**config.mk**
```make
export PLATFORM = ihp-sg13g2
export DESIGN_NAME = rock_strategy_fsm_flat
export DESIGN_NICKNAME = d
export VERILOG_FILES = /design/src/rtl/rock_strategy_fsm_pkg.sv /design/src/rtl/rock_strategy_fsm_if.sv /design/src/rtl/rock_strategy_fsm_level_stepper.sv /design/src/rtl/rock_strategy_fsm.sv /design/src/flat_wrapper.sv
export SDC_FILE = /design/constraint.sdc
export NUM_CORES = 1
export LEC_CHECK = 0
export BUFFER_PORTS_ARGS = -buffer_cell sg13g2_buf_2
export CORE_AREA = 30 30 93 96
export CTS_BUF_LIST = sg13g2_buf_4 sg13g2_buf_8
export CTS_CLUSTER_SIZE = 4
export DETAILED_ROUTE_END_ITERATION = 8
export DIE_AREA = 0 0 123 126
export HOLD_SLACK_MARGIN = 0.03
export PLACE_DENSITY_LB_ADDON = 0.05
export SETUP_SLACK_MARGIN = 0.5
export SYNTH_ARGS = -nofsm -noshare
export SYNTH_HDL_FRONTEND = slang
export SYNTH_SLANG_ARGS = --single-unit
```
**constraint.sdc**
```tcl
create_clock -name clk -period 1.7 [get_ports clk]
set_input_delay 0.17 -clock clk [delete_from_list [all_inputs] [get_ports clk]]
set_output_delay 0.17 -clock clk [all_outputs]
set_load 0.02 [all_outputs]
```
**src/rtl/rock_strategy_fsm_pkg.sv**
```systemverilog
// Shared types and level limits for the rocking controller.
// Pure declarations: no logic, no latency, no flow control.
package rock_pkg;

    localparam int LVL_W = 3;
    localparam logic [LVL_W-1:0] LVL_MIN = 3'd1;
    localparam logic [LVL_W-1:0] LVL_MAX = 3'd7;

    typedef enum logic [1:0] {
        ST_IDLE   = 2'd0,
        ST_SETTLE = 2'd1,
        ST_EVAL   = 2'd2,
        ST_CALM   = 2'd3
    } state_t;

    typedef enum logic {
        KNOB_AMP  = 1'b0,
        KNOB_FREQ = 1'b1
    } knob_t;

    typedef enum logic {
        DIR_UP   = 1'b0,
        DIR_DOWN = 1'b1
    } dir_t;

endpackage

```
**src/rtl/rock_strategy_fsm_if.sv**
```systemverilog
// Stress-sample inputs and motor set-point outputs of the rocking controller.
// master drives the samples and enable; slave is the controller.
interface rock_strategy_fsm_if;
    import rock_pkg::*;

    logic             enable;
    logic             sample_tick;
    logic [2:0]       status;
    logic             gedaald;
    logic             gelijk;
    logic [LVL_W-1:0] amp;
    logic [LVL_W-1:0] freq;
    logic             busy;
    logic             calm;
    logic             alarm;

    modport master (
        output enable, sample_tick, status, gedaald, gelijk,
        input  amp, freq, busy, calm, alarm
    );

    modport slave (
        input  enable, sample_tick, status, gedaald, gelijk,
        output amp, freq, busy, calm, alarm
    );

endinterface

```
**src/rtl/rock_strategy_fsm_level_stepper.sv**
```systemverilog
// Saturating +/-1 on a set-point level; flags when the step is blocked at a limit.
// Combinational, zero latency; no flow control.
module level_stepper
    import rock_pkg::*;
(
    input  logic [LVL_W-1:0] lvl_i,
    input  dir_t             dir_i,
    output logic [LVL_W-1:0] lvl_o,
    output logic             sat_o
);

    always_comb begin
        sat_o = (dir_i == DIR_UP) ? (lvl_i >= LVL_MAX) : (lvl_i <= LVL_MIN);
        lvl_o = lvl_i;
        if (!sat_o) begin
            lvl_o = (dir_i == DIR_UP) ? lvl_i + 1'b1 : lvl_i - 1'b1;
        end
    end

endmodule

```
**src/rtl/rock_strategy_fsm.sv**
```systemverilog
// Closed-loop rocking controller: steps either amp or freq per round, judging stress after each settle window.
// Set-points update one cycle after EVAL; ROCK_WATCHDOG_EN adds a fail counter that raises alarm.
module rock_strategy_fsm
    import rock_pkg::*;
#(
    parameter int SETTLE_SAMPLES = 8,
    parameter int START_AMP      = 2,
    parameter int START_FREQ     = 2,
    parameter int MAX_FAIL       = 4
) (
    input  logic              clk,
    input  logic              reset,
    rock_strategy_fsm_if.slave rif
);

    localparam logic [LVL_W-1:0] START_AMP_L  = LVL_W'(START_AMP);
    localparam logic [LVL_W-1:0] START_FREQ_L = LVL_W'(START_FREQ);
    localparam logic [7:0]       SETTLE_L     = 8'(SETTLE_SAMPLES);

    state_t           state_q, state_d;
    logic [LVL_W-1:0] amp_q, amp_d, freq_q, freq_d;
    knob_t            knob_q, knob_d, knob_eff;
    dir_t             dir_q, dir_d, dir_eff;
    logic [7:0]       cnt_q, cnt_d;
    logic [LVL_W-1:0] step_in, step_out;
    logic             step_sat;

`ifdef ROCK_WATCHDOG_EN
    localparam logic [7:0] FAIL_L = 8'(MAX_FAIL);
    logic [7:0] fail_q, fail_d;
    logic       alarm_q, alarm_d;
`endif

    // Set-point selection and direction the EVAL step would use, from the current flags.
    always_comb begin
        knob_eff = knob_q;
        dir_eff  = dir_q;
        if (!rif.gedaald) begin
            knob_eff = knob_t'(~knob_q);
            if (!rif.gelijk) begin
                dir_eff = dir_t'(~dir_q);
            end
        end
        step_in = (knob_eff == KNOB_FREQ) ? freq_q : amp_q;
    end

    level_stepper u_stepper (
        .lvl_i (step_in),
        .dir_i (dir_eff),
        .lvl_o (step_out),
        .sat_o (step_sat)
    );

    always_comb begin
        state_d = state_q;
        amp_d   = amp_q;
        freq_d  = freq_q;
        knob_d  = knob_q;
        dir_d   = dir_q;
        cnt_d   = cnt_q;
`ifdef ROCK_WATCHDOG_EN
        fail_d  = fail_q;
        alarm_d = alarm_q;
`endif
        unique case (state_q)
            ST_IDLE: begin
`ifdef ROCK_WATCHDOG_EN
                fail_d  = 8'd0;
                alarm_d = 1'b0;
`endif
                if (rif.enable) begin
                    amp_d   = START_AMP_L;
                    freq_d  = START_FREQ_L;
                    cnt_d   = 8'd0;
                    state_d = ST_SETTLE;
                end
            end
            ST_SETTLE: begin
                if (rif.sample_tick) begin
                    cnt_d = cnt_q + 8'd1;
                    if (cnt_q + 8'd1 == SETTLE_L) begin
                        state_d = ST_EVAL;
                    end
                end
            end
            ST_EVAL: begin
                if (rif.status == 3'd0) begin
                    state_d = ST_CALM;
`ifdef ROCK_WATCHDOG_EN
                    fail_d  = 8'd0;
`endif
                end else begin
                    if (knob_eff == KNOB_FREQ) begin
                        freq_d = step_out;
                    end else begin
                        amp_d = step_out;
                    end
                    knob_d  = knob_eff;
                    dir_d   = step_sat ? dir_t'(~dir_eff) : dir_eff;
                    cnt_d   = 8'd0;
                    state_d = ST_SETTLE;
`ifdef ROCK_WATCHDOG_EN
                    if (rif.gedaald) begin
                        fail_d = 8'd0;
                    end else if (fail_q + 8'd1 >= FAIL_L) begin
                        // Trip: abandon the search and restart from known-good settings.
                        fail_d  = 8'd0;
                        alarm_d = 1'b1;
                        amp_d   = START_AMP_L;
                        freq_d  = START_FREQ_L;
                        knob_d  = KNOB_AMP;
                        dir_d   = DIR_UP;
                    end else begin
                        fail_d = fail_q + 8'd1;
                    end
`endif
                end
            end
            ST_CALM: begin
`ifdef ROCK_WATCHDOG_EN
                fail_d = 8'd0;
`endif
                if (rif.sample_tick && rif.status != 3'd0) begin
                    cnt_d   = 8'd0;
                    state_d = ST_SETTLE;
                end
            end
        endcase

        // Dropping enable overrides everything, including a pending EVAL step.
        if (!rif.enable) begin
            state_d = ST_IDLE;
            amp_d   = '0;
            freq_d  = '0;
            knob_d  = KNOB_AMP;
            dir_d   = DIR_UP;
            cnt_d   = 8'd0;
`ifdef ROCK_WATCHDOG_EN
            fail_d  = 8'd0;
            alarm_d = 1'b0;
`endif
        end
    end

    always_ff @(posedge clk or posedge reset) begin
        if (reset) begin
            state_q <= ST_IDLE;
            amp_q   <= '0;
            freq_q  <= '0;
            knob_q  <= KNOB_AMP;
            dir_q   <= DIR_UP;
            cnt_q   <= 8'd0;
`ifdef ROCK_WATCHDOG_EN
            fail_q  <= 8'd0;
            alarm_q <= 1'b0;
`endif
        end else begin
            state_q <= state_d;
            amp_q   <= amp_d;
            freq_q  <= freq_d;
            knob_q  <= knob_d;
            dir_q   <= dir_d;
            cnt_q   <= cnt_d;
`ifdef ROCK_WATCHDOG_EN
            fail_q  <= fail_d;
            alarm_q <= alarm_d;
`endif
        end
    end

    assign rif.amp  = amp_q;
    assign rif.freq = freq_q;
    assign rif.busy = (state_q == ST_SETTLE) || (state_q == ST_EVAL);
    assign rif.calm = (state_q == ST_CALM);
`ifdef ROCK_WATCHDOG_EN
    assign rif.alarm = alarm_q;
`else
    // Constant low; the comparison only keeps MAX_FAIL referenced.
    assign rif.alarm = (MAX_FAIL < 0);
`endif

endmodule

```
**src/flat_wrapper.sv**
```systemverilog
// flat-port wrapper written by rule: the top's interface ports become plain ports
module rock_strategy_fsm_flat import rock_pkg::*;
#(
    parameter int SETTLE_SAMPLES = 8,
    parameter int START_AMP      = 2,
    parameter int START_FREQ     = 2,
    parameter int MAX_FAIL       = 4
)
  (clk, reset, rif_enable, rif_sample_tick, rif_status, rif_gedaald, rif_gelijk, rif_amp, rif_freq, rif_busy, rif_calm, rif_alarm);
  rock_strategy_fsm_if rif_i ();
  input  logic clk;
  input  logic reset;
  input wire logic [$bits(rif_i.enable)-1:0] rif_enable;
  input wire logic [$bits(rif_i.sample_tick)-1:0] rif_sample_tick;
  input wire logic [$bits(rif_i.status)-1:0] rif_status;
  input wire logic [$bits(rif_i.gedaald)-1:0] rif_gedaald;
  input wire logic [$bits(rif_i.gelijk)-1:0] rif_gelijk;
  output wire logic [$bits(rif_i.amp)-1:0] rif_amp;
  output wire logic [$bits(rif_i.freq)-1:0] rif_freq;
  output wire logic [$bits(rif_i.busy)-1:0] rif_busy;
  output wire logic [$bits(rif_i.calm)-1:0] rif_calm;
  output wire logic [$bits(rif_i.alarm)-1:0] rif_alarm;
  assign rif_i.enable = rif_enable;
  assign rif_i.sample_tick = rif_sample_tick;
  assign rif_i.status = rif_status;
  assign rif_i.gedaald = rif_gedaald;
  assign rif_i.gelijk = rif_gelijk;
  assign rif_amp = rif_i.amp;
  assign rif_freq = rif_i.freq;
  assign rif_busy = rif_i.busy;
  assign rif_calm = rif_i.calm;
  assign rif_alarm = rif_i.alarm;
  rock_strategy_fsm #(.SETTLE_SAMPLES(SETTLE_SAMPLES), .START_AMP(START_AMP), .START_FREQ(START_FREQ), .MAX_FAIL(MAX_FAIL)) u_core (.clk(clk), .reset(reset), .rif(rif_i));
endmodule
```
; Yosys cells after proc, flatten, opt, wreduce, memory -nomap -nowiden
; Cells that the tools add are included.
[word_totals]
ff_bits = 18
input_bits = 9
output_inout_bits = 9
word_cells = 70
[op_classes]
n_addsub = 3
magnitude_cmp = 2
n_eq_ne = 13
mux = 33
n_bitwise = 3
n_reduce_logical = 10
[op_table]
columns = op, n
row1 = $mux 8, 4
row2 = $pmux 8 s4, 1
row3 = $mux 3, 9
row4 = $pmux 3 s2, 2
row5 = $reduce_and 3->1, 4
row6 = $mux 1, 11
row7 = $mux 2, 5
row8 = $ne 3x2->1 const B, 3
row9 = $ne 3x3->1 const B, 3
row10 = $add 8x1->8 const B, 1
row11 = $eq 8x4->1 const B, 1
row12 = $pmux 2 s4, 1
row13 = $eq 2x2->1 const B, 2
row14 = $add 3x1->3 const B, 1
row15 = $ge 3x3->1 const B, 1
row16 = $le 3x1->1 const B, 1
row17 = $logic_not 3->1, 1
row18 = $ne 3x1->1 const B, 1
row19 = $not 1->1, 3
row20 = $reduce_bool 3->1, 1
row21 = $sub 3x1->3 const B, 1
row22 = $eq 2x1->1 const B, 1
row23 = $logic_not 2->1, 1
row24 = $ne 2x1->1 const B, 1
row25 = 4 further kinds, 4

; Longest topological paths before layout
; Gate-level depths: netlist of the first run.
[depth]
word_depth = 10
ltp_mapped = 7
depth_no_buf = 5

; Cells and area by module
; Synthesis of the first run repeated with hierarchy kept, for this count alone.
[hier_totals]
cells_unflattened = 159
area_unflattened_um2 = 2218.7
[modules_own_cells]
columns = module, instances, cells_per_inst, area_per_inst_um2, seq_area_each_um2
row1 = rock_strategy_fsm, 1, 140, 2046.4, 881.8
row2 = level_stepper, 1, 19, 172.3, 0.0

; Worst setup path after synthesis of the first run
; Ideal clock, no wire load.
[synth_timing]
path_type = register -> register
startpoint = reg u_core.knob_q
endpoint = reg u_core.amp_q[0] (netlist: u_core.rif.amp[0])
setup_time_ns = 0.123
arrival_ns = 1.023
required_ns = 1.577
path_slack_ns = 0.554
path_stages_with_launch = 6
path_buffers = 0
period_less_slack_ns = 1.146
path_cell_list = dfrbpq_1 -> xnor2_1 -> mux2_1 -> nor4_1 -> nor4_2 -> mux2_1
[synth_via]
elab_chain_len = 10
elab_cells_between_ends = 16
classes_between = 2 x add/sub / 2 x order compare / 1 x eq/ne / 9 x mux / 1 x bitwise / 1 x reduce/logical
[synth_lines]
columns = element, line
row1 = "start, declared", rock_strategy_fsm.sv:22  ; knob_t knob_q, knob_d, knob_eff;
row2 = "start signal, assigned", rock_strategy_fsm.sv:161  ; knob_q <= knob_d;
row3 = $not 1->1, rock_strategy_fsm.sv:39  ; knob_eff = knob_t'(~knob_q);
row4 = $mux 1 *, rock_strategy_fsm.sv:38  ; if (!rif.gedaald) begin
row5 = $mux 3, rock_strategy_fsm.sv:44  ; step_in = (knob_eff == KNOB_FREQ) ? freq_q : amp_q;
row6 = $add 3x1->3 (tied with other cells), rock_strategy_fsm_level_stepper.sv:16  ; lvl_o = (dir_i == DIR_UP) ? lvl_i + 1'b1 : lvl_i - 1'b1;
row7 = $mux 3 / $mux 1 (equally long branches), "rock_strategy_fsm_level_stepper.sv:16, rock_strategy_fsm_level_stepper.sv:13"
row8 = $mux 3, rock_strategy_fsm_level_stepper.sv:15  ; if (!sat_o) begin
row9 = $mux 3, rock_strategy_fsm.sv:93  ; if (knob_eff == KNOB_FREQ) begin
row10 = $mux 3, rock_strategy_fsm.sv:87  ; if (rif.status == 3'd0) begin
row11 = $pmux 3 s2, rock_strategy_fsm.sv:65  ; unique case (state_q)
row12 = $mux 3, rock_strategy_fsm.sv:131  ; if (!rif.enable) begin
row13 = "end signal, assigned", rock_strategy_fsm.sv:159  ; amp_q <= amp_d;
row14 = "end, declared", rock_strategy_fsm.sv:21  ; logic [LVL_W-1:0] amp_q, amp_d, freq_q, freq_d;
; Mark *: on every way between the ends. The rest lies on a longest branch, timed or not. The select of a mux whose other input is x is not followed.
; A chain may end at the register's enable or synchronous reset.

; Worst setup path after layout of the first run
[layout_timing]
startpoint = reg u_core.knob_q
endpoint = reg u_core.amp_q[1] (netlist: u_core.rif.amp[1])
; Same word-level chain as after synthesis.

==> results.md, run 1 <==
* Status: complete, no violations
* Cts hold-fix bufs at 0
* Post-route minimum period at about 1.1 ns
* HP Class: primary input to register
* WP data required at between 1.5 and 2 ns
* Tot Pwr at about 1.4 mW
* Slowest stage cell, crit path: dfrbpq_2
* Fin. Hold Viols at 0
* RSZ-0062 raised after global routing: true
* Drt via density at about 6.6
* Leak at between 100 and 150 nW
* Stages on worst setup path at 6
* Initial antenna violation count at 0
* CTS sink cnt at 18
* Setup Skew at between 0.004 and 0.005 ns
* Clock Path Buffers at 2
* Synth Register Bits at 18
* FMAX at 0.885 GHz
* Max IR drop VDD at just over 0.006 V
* Tcrit/Tclk final at 66.4%
* WL per Instance at 24.2 um
* Yosys warning count at 1
* Core Rows at 17
* Largest net degree at the start of global routing at 9
* Global route overflow at 0
* Min-Delay Path Depth at 3
* TritonCTS clock tree: built
* CP Buf/Inv Count at 1
* Worst-Skew Late Latency at 0.19 ns
* Post-placement cell count at 163
* DIE HEIGHT at around 130 um
* Global-route usage over all layers at roughly 3.8%
* Clock transition at path regs at approximately 0.04 ns
* Metal3 wire len at roughly 1700 um
* Root buffer cell: buf_4
* Starting Density at ~55%
* Worst setup EP type: register
* WL Metal2 at between 2000 and 2500 um
* Filler Cell Count at roughly 210
* Finished Layout Cells at 173
* Post-synth cell types at 29
* CORE AREA at approximately 4000 um^2
* Max-fanout violation count at 0
* Share of cells above drive strength 1 at approximately 20%
* Final setup viols at 0
* Pwr Density at 565 nW/um^2
* # port buffers at 16
* Max-slew violation count at 0
* Via count at ~1100
* Family with the most delay on the worst path: flip-flops
* CP arrival at approximately 1.2 ns
* DIE AREA at around 15000 um^2
* Post-DRT Antenna Nets at 0
* Vias in the first global route at approximately 1100
* Nets at between 150 and 200
* Post-synthesis sequential area ratio at about two fifths
* Register Area at ~880 um^2
* Metal4 routed WL at 115 um
* GPL Wtd Cong at about 0.5
* Crit-path cells: xor2_1, buf_8, mux2_2, nand4_1, nand4_1, o21ai_1
* # IOs at 18
* Slew HR at 85.0%
* Synth Instances at ~150
* Multi-input gate area at about 1300 um^2
* Setup TNS at 0 ns
* Setup CP Type: register to register
* TAP cells at 0
* WHS at roughly 0.22 ns
* Die Wd at approximately 120 um
* Most used cell, CP: nand4_1
* Worst reg2reg path depth at 6
* CP startpoint kind: register
* # DRC at 0
* First-pass GRT wire length at 6680 um
* Area of the mapped netlist at 2220 um^2
* CTS HTree Levels at 2
* Crit-path max cell delay at between 0.2 and 0.25 ns
* N_diodes at 0
* Area Growth Syn to Fin at 12.2%
* Slew @ Worst Pin at about 0.38 ns
* MaxCap Viol Count at 0
* Clock buffer count from CTS at 5
* Critical Path Fanout Max at 6
* DR iter-0 viols at 69
* DR pass1 iterations at 4
* DP HPWL at about 3200 um
* Drt total wl at between 4000 and 5000 um
* Average instance area after synthesis at around 15 um^2
* Net count after synthesis at 157
==> synth_stat cells <==
| library cell | number | area, um^2 |
|---|---|---|
| a21o_1 | 3 | 38.1 |
| a21oi_1 | 4 | 36.3 |
| a221oi_1 | 3 | 43.5 |
| a22oi_1 | 1 | 10.8 |
| and2_1 | 4 | 36.3 |
| and3_1 | 3 | 38.1 |
| and4_1 | 2 | 29.0 |
| buf_1 | 2 | 14.5 |
| buf_2 | 1 | 9.07 |
| buf_8 | 1 | 23.6 |
| dfrbpq_1 | 18 | 882 |
| inv_1 | 8 | 43.5 |
| mux2_1 | 7 | 127 |
| mux2_2 | 4 | 79.8 |
| nand2_1 | 18 | 131 |
| nand2b_1 | 2 | 18.1 |
| nand3_1 | 5 | 45.4 |
| nand4_1 | 5 | 54.4 |
| nor2_1 | 10 | 72.6 |
| nor2b_1 | 4 | 36.3 |
| nor3_1 | 1 | 9.07 |
| nor4_1 | 4 | 43.5 |
| nor4_2 | 2 | 43.5 |
| o21ai_1 | 26 | 236 |
| or2_1 | 3 | 27.2 |
| or3_2 | 1 | 14.5 |
| tielo | 1 | 7.26 |
| xnor2_1 | 4 | 58.1 |
| xor2_1 | 1 | 14.5 |
==> layer usage <==
layer	share of wire, %	global-route usage, %
Metal2	56	10.3
Metal3	41	5.49
Metal4	2.8	0
Metal5	0	0
==> kinds of logic after synthesis <==
logic type                count (synthesis)  synth area share (%)
AOI/OAI and AO/OA                        37                  16.4
xor gates and xnor gates                  5                  3.27
buffers and inverters                    12                  4.08
DFF                                      18                  39.7
muxes                                    11                  9.31
other                                     1                 0.327
and+or+nand+nor                          64                  26.9
==> state kept, by name, indices dropped and copies added (netlist names) <==
name / count
u_core.cnt_q: 8
u_core.rif.amp: 3
u_core.rif.freq: 3
u_core.state_q: 2
u_core.dir_q: 1
u_core.knob_q: 1
==> cell usage in the layout, fill, tap and decap left out, types with 2 or more instances in the layout <==
cell,count
nand2_1,18
buf_2,17
dfrbpq_1,17
and2_1,4
mux2_1,6
nor2b_1,3
nand4_1,5
buf_1,4
nand3_1,5
nor2_1,10
a221oi_1,3
or2_1,3
nor4_2,4
mux2_2,5
a21oi_1,4
buf_4,5
nand2b_1,2
and3_1,3
o21ai_1,26
nor4_1,2
a21o_1,3
and4_1,2
inv_1,10
xnor2_1,4
==> worst paths after layout <==
| path | startpoint | endpoint | slack [ns] |
|---|---|---|---|
| setup / recovery | u_core.knob_q | u_core.rif.amp[1] | 0.57 |
| hold / removal | rif_enable | u_core.rif.freq[1] | 0.22 |
| setup reg to reg | u_core.knob_q | u_core.rif.amp[1] | 0.57 |
| hold reg to reg | u_core.dir_q | u_core.dir_q | 0.31 |
| max in group asynchronous | reset | u_core.dir_q | 1.14 |
| min in group asynchronous | reset | u_core.rif.amp[2] | 0.32 |
==> layout make-up <==
| type | instances | area share (%) |
|---|---|---|
| clock buffers | 5 | 2.91 |
| flip-flops and latches | 18 | 35.4 |
| repair buffers | 22 | 8.29 |
| inverters | 8 | 1.75 |
| clock inverters | 2 | 0.436 |
| multi-input cells | 117 | 50.9 |
| tie cells | 1 | 0.291 |
==> stage by stage <==
| step | area [um^2] | utilization (%) | worst slack, ns |
|---|---|---|---|
| floorplan | 2220 | - | 0.554 |
| finish | 2490 | 62.2 | 0.571 |
| CTS | 2480 | 61.8 | 0.513 |
| global placement | 2340 | 58.4 | 0.415 |
| global route | 2490 | 62.2 | 0.498 |
| detailed placement | 2340 | 58.4 | 0.389 |
==> worst register-to-register path, stage by stage (launching register included) <==
cell and delay (ns):
dfrbpq_2 0.22, xor2_1 0.14, buf_8 0.11, mux2_2 0.19
nand4_1 0.06, nand4_1 0.16, o21ai_1 0.12
==> power by group <==
part	internal, mW	switching (mW)
logic	0.207	0.248
registers	0.674	0.0695
clock network	0.112	0.101
total	0.992	0.418
==> timing repair <==
action                                  CTS  global route
endpoints found under the setup margin    6             6
pin swaps                                 2             1
setup buffers                             3             0
gates resized for setup                   1             4
(Power assumes the default switching activity.)
==> run 2, diff against run 1 <==
==> constraint.sdc (replaced) <==
create_clock -name clk -period 1.1 [get_ports clk]
set_input_delay 0.11 -clock clk [delete_from_list [all_inputs] [get_ports clk]]
set_output_delay 0.11 -clock clk [all_outputs]
set_load 0.02 [all_outputs]
==> results.md, run 2 (synthesis results as in run 1) <==
* GR peak layer: Metal2
* Worst setup EP type: register
* Clock buffer count from CTS at 5
* Grt Metal3 use at around 5.9%
* Max-slew violation count at 0
* Post-DRT Antenna Nets at 0
* CTS HTree Levels at 2
* Worst-Skew Late Latency at 0.19 ns
* Failing checks: negative setup slack
* Clock transition at path regs at 0.04 ns
* Max IR drop VDD at 0.0104 V
* Slew @ Worst Pin at approximately 0.3 ns
* Last element of the critical path: u_core.rif.freq[0]
* Critical Path Fanout Max at 6
* Vias in the first global route at roughly 1300
* DIE AREA at roughly 15000 um^2
* Drt total wl at ~5100 um
* First-pass GRT wire length at ~7800 um
* DR iter-0 viols at between 70 and 80
* Leak at slightly above 80 nW
* Starting Density at a little under three fifths
* Tcrit/Tclk final at 108%
* Crit Reg-Reg Endpoint: u_core.rif.freq[0]
* CP arrival at 1.25 ns
* FMAX at roughly 0.84 GHz
* Most frequent cells in the layout: buf_1, o21ai_1, buf_2
* Setup crit start: u_core.knob_q
* R2R setup slack at -0.08 ns
* Dpl ws at -0.112 ns
* Final setup viols at 4
* Share of cells above drive strength 1 at a little under two fifths
* Max reg flops at 8
* Setup TNS at -0.174 ns
* WHS at 0.188 ns
* Max-fanout violation count at 0
* N_diodes at 0
* CORE AREA at 4010 um^2
* Global-route usage over all layers at between 4 and 5%
* Tot Pwr at approximately 2.7 mW
* Slew HR at 87.8%
* Post-route minimum period at around 1.2 ns
* DIE HEIGHT at between 100 and 150 um
* Setup Skew at about 0.0059 ns
* Nets at 220
* Area Growth Syn to Fin at 38.4%
* # DRC at 0
* Largest Register: u_core.cnt_q
* WP data required at 1.17 ns
* DP HPWL at 3540 um
* Status: finished, violations left
* Via count at between 1000 and 1500
* TritonCTS clock tree: built
* Fin. Hold Viols at 0
* Root buffer cell: buf_4
* Pwr Density at slightly below 900 nW/um^2
* Register Area at 907 um^2
* CP startpoint kind: register
* HP Class: primary input to async pin
* DR pass1 iterations at 4
* Setup CP Type: register to register
* Global route overflow at 0
* Commonest non-fill, non-tap cell in the layout: buf_1
* Drt via density at ~6.3
* Final WS setup at -0.0842 ns
* WL per Instance at about 24 um
* Multi-input gate area at between 1000 and 1500 um^2
* RSZ-0062 raised after global routing: true
* RR Startpoint: u_core.knob_q
* Metal2 Resource Use GR at approximately an eighth
* Worst reg2reg path depth at 6
* Largest net degree at the start of global routing at 9
* Filler Cell Count at 178
* Metal4 Use GR at 0.269%
* Die Wd at ~120 um
* TAP cells at 0
* Core Rows at 17
* GPL Wtd Cong at about 0.49
* Clock Path Buffers at 2
* MaxCap Viol Count at 0
* # port buffers at 16
* CTS sink cnt at 18
* # IOs at 18
* Initial antenna violation count at 0
[run 2: changes by cell type in the layout (fill, tap and decap cells not counted), sizes merged]
cell  change
buf      +38
[run 2: per-stage QoR]
stage	area, um^2	util (%)	cells
2_1_floorplan	2310	-	148
3_3_place_gp	2480	61.9	173
3_5_place_dp	2480	61.9	173
4_1_cts	2970	74.2	203
5_1_grt	3080	76.7	211
6_report	3080	76.7	211
[run 2: metal layers]
layer   vias to the layer above  wire length [um]
Metal1                      669                 -
Metal2                      594              2970
Metal3                       76              1810
Metal4                        0               347
Metal5                        -                 0
[run 2: critical path: stages (launching register included)]
cell and delay [ns]:
dfrbpq_2 0.20, xnor2_1 0.09, buf_2 0.13, mux2_2 0.22, a221oi_1 0.20, nor4_2 0.09, mux2_1 0.13
[run 2: timing repair]
action / CTS / global route
hold buffers: 0 / 0
setup buffers: 23 / 8
pin swaps: 18 / 11
resized for setup: 37 / 10
setup endpoints to repair: 26 / 26
[run 2: power breakdown]
group	switching, mW	internal [mW]
Clock	0.167	0.173
Combinational	0.541	0.630
Sequential	0.0989	1.06
Total	0.807	1.86
[run 2: how the worst min path moves through the flow]
stage	slack, ns	to
global route	0.18	u_core.cnt_q[3]
detailed placement	0.29	u_core.cnt_q[3]
floorplan	0.26	u_core.knob_q
global placement	0.29	u_core.cnt_q[3]
finish	0.19	u_core.cnt_q[3]
CTS	0.18	u_core.cnt_q[3]
[run 2: cell type report]
class	count	area share [%]
multi-input combinational	117	43.8
clock inverter	2	0.354
clock buffer	5	2.36
inverter	8	1.83
tie	1	0.236
timing repair buffer	60	21.9
sequential	18	29.5
==> run 3, diff against run 2 <==
--- a/config.mk
+++ b/config.mk
@@ -12,7 +12,7 @@
 export DETAILED_ROUTE_END_ITERATION = 8
 export DIE_AREA = 0 0 123 126
 export HOLD_SLACK_MARGIN = 0.03
-export PLACE_DENSITY_LB_ADDON = 0.05
+export PLACE_DENSITY = 0.89
 export SETUP_SLACK_MARGIN = 0.5
 export SYNTH_ARGS = -nofsm -noshare
 export SYNTH_HDL_FRONTEND = slang
==> results.md, run 3 (synthesis results as in run 1) <==
* Largest Register: u_core.cnt_q
* Post-placement cell count at 176
* Worst-Skew Late Latency at between 0.15 and 0.2 ns
* CTS sink cnt at 18
* # port buffers at 16
* N_diodes at 0
* Max reg flops at 8
* Initial antenna violation count at 0
* Worst setup EP type: register
* CP startpoint kind: register
* Max IR drop VDD at 0.0161 V
* Slew @ Worst Pin at ~0.27 ns
* First-pass GRT wire length at between 8000 and 9000 um
* Largest net degree at the start of global routing at 9
* Cts hold-fix bufs at 0
* Post-route minimum period at about 1.2 ns
* Root buffer cell: buf_4
* WP data required at roughly 1.2 ns
* Failing checks: negative setup slack
* Clock power share at between 10% and 20%
* Slew HR at about nine tenths
* Setup CP Type: register to register
* Drt via density at around 6.7
* Sequential Power Share at slightly below 40%
* WHS at roughly 0.16 ns
* Psw at just over 0.9 mW
* Post-DRT Antenna Nets at 0
* Critical Path Fanout Max at 5
* Via count at roughly 1500
* DR iter-0 viols at 88
* Max-fanout violation count at 0
* HP Class: primary input to async pin
* Finished Layout Cells at 218
* DIE HEIGHT at ~130 um
* Clock Path Buffers at 2
* DIE AREA at 15500 um^2
* WL per Instance at about 29 um
* Internal power at 2.03 mW
* Final WS setup at -0.122 ns
* Commonest non-fill, non-tap cell in the layout: buf_1
* Nets at between 200 and 250
* Final setup viols at 7
* Setup Skew at just over 0.008 ns
* Register Area at 909 um^2
* Combinational share of power at between 40% and 50%
* CTS HTree Levels at 2
* Clock transition at path regs at ~0.050 ns
* FMAX at slightly above 0.8 GHz
* CP arrival at 1.30 ns
* DR pass1 iterations at 4
* GPL Wtd Cong at 0.503
* Fin. Hold Viols at 0
* Area Growth Syn to Fin at 46.0%
* Share of cells above drive strength 1 at roughly two fifths
* Multi-input gate area at around 1400 um^2
* TritonCTS clock tree: built
* Status: finished, violations left
* Global route overflow at 0
* Die Wd at about 120 um
* Pwr Density at around 910 nW/um^2
* Max-slew violation count at 0
* TAP cells at 0
* Leak at 81.6 nW
* R2R setup slack at -0.12 ns
* # DRC at 0
* Sw Share at between 30 and 40%
* # IOs at 18
* Clock buffer count from CTS at 5
* Drt total wl at 6430 um
* RSZ-0062 raised after global routing: true
* Global-route usage over all layers at under 10%
* Starting Density at about 55%
* Tcrit/Tclk final at 111%
* CORE AREA at ~4000 um^2
* Filler Cell Count at 140
* Most frequent cells in the layout: buf_1, o21ai_1, buf_2
* DP HPWL at 3710 um
* Vias in the first global route at about 1300
* Worst reg2reg path depth at 6
* MaxCap Viol Count at 0
* Core Rows at 17
==> run 3: per-layer routing <==
metal	GRT usage, %	vias up	wire length, um
Metal3	6.08	76	2190
Metal2	14.6	700	3640
Metal4	0.508	0	596
Metal5	0	-	0
Metal1	-	684	-
==> run 3: path summary, 6_finish.rpt <==
check,startpoint,end
max,u_core.knob_q,u_core.rif.amp[0]
max in group asynchronous,reset,u_core.cnt_q[4]
min,reset,u_core.cnt_q[3]
min in group clk,rif_enable,u_core.rif.amp[1]
max reg2reg,u_core.knob_q,u_core.rif.amp[0]
min reg2reg,u_core.cnt_q[7],u_core.cnt_q[7]
==> run 3: repair_timing <==
item                       in CTS  in global routing
setup buffers                  22                 13
pin swaps                      21                 16
gates resized for setup        43                 17
setup endpoints to repair      26                 26
==> run 3: stage by stage <==
stage / power [mW] / util [%] / setup slack (ns) / cell area [um^2] / setup TNS, ns
floorplan: 1.69 / - / -0.0104 / 2310 / -0.0207
global placement: 1.89 / 62.8 / 0.0136 / 2520 / 0
detailed placement: 1.94 / 62.8 / -0.0775 / 2520 / -0.319
CTS: 2.59 / 75.2 / -0.0288 / 3020 / -0.0790
global route: 3.06 / 80.9 / -0.172 / 3240 / -0.965
finish: 2.94 / 80.9 / -0.122 / 3240 / -0.664
==> run 3: critical path, stage by stage (launching register included) <==
cell and delay [ns]:
dfrbpq_2 0.21, xnor2_1 0.10, buf_2 0.13, mux2_2 0.23, a221oi_1 0.23, nor4_2 0.08
mux2_1 0.12
==> run 3: power groups by stage <==
stage,registers (mW),clock network [mW],logic [mW]
2_1_floorplan,1.17,0,0.515
3_3_place_gp,1.16,0,0.731
3_5_place_dp,1.17,0,0.768
4_1_cts,1.17,0.340,1.08
5_1_grt,1.18,0.375,1.50
6_report,1.17,0.347,1.42
==> run 3: cell type report <==
type,instances,share of cell area (%)
Sequential cell,18,28.0
Multi-Input combinational cell,117,42.0
Timing Repair Buffer,67,25.2
Clock inverter,2,0.336
Tie cell,1,0.224
Clock buffer,5,2.24
Inverter,8,1.96
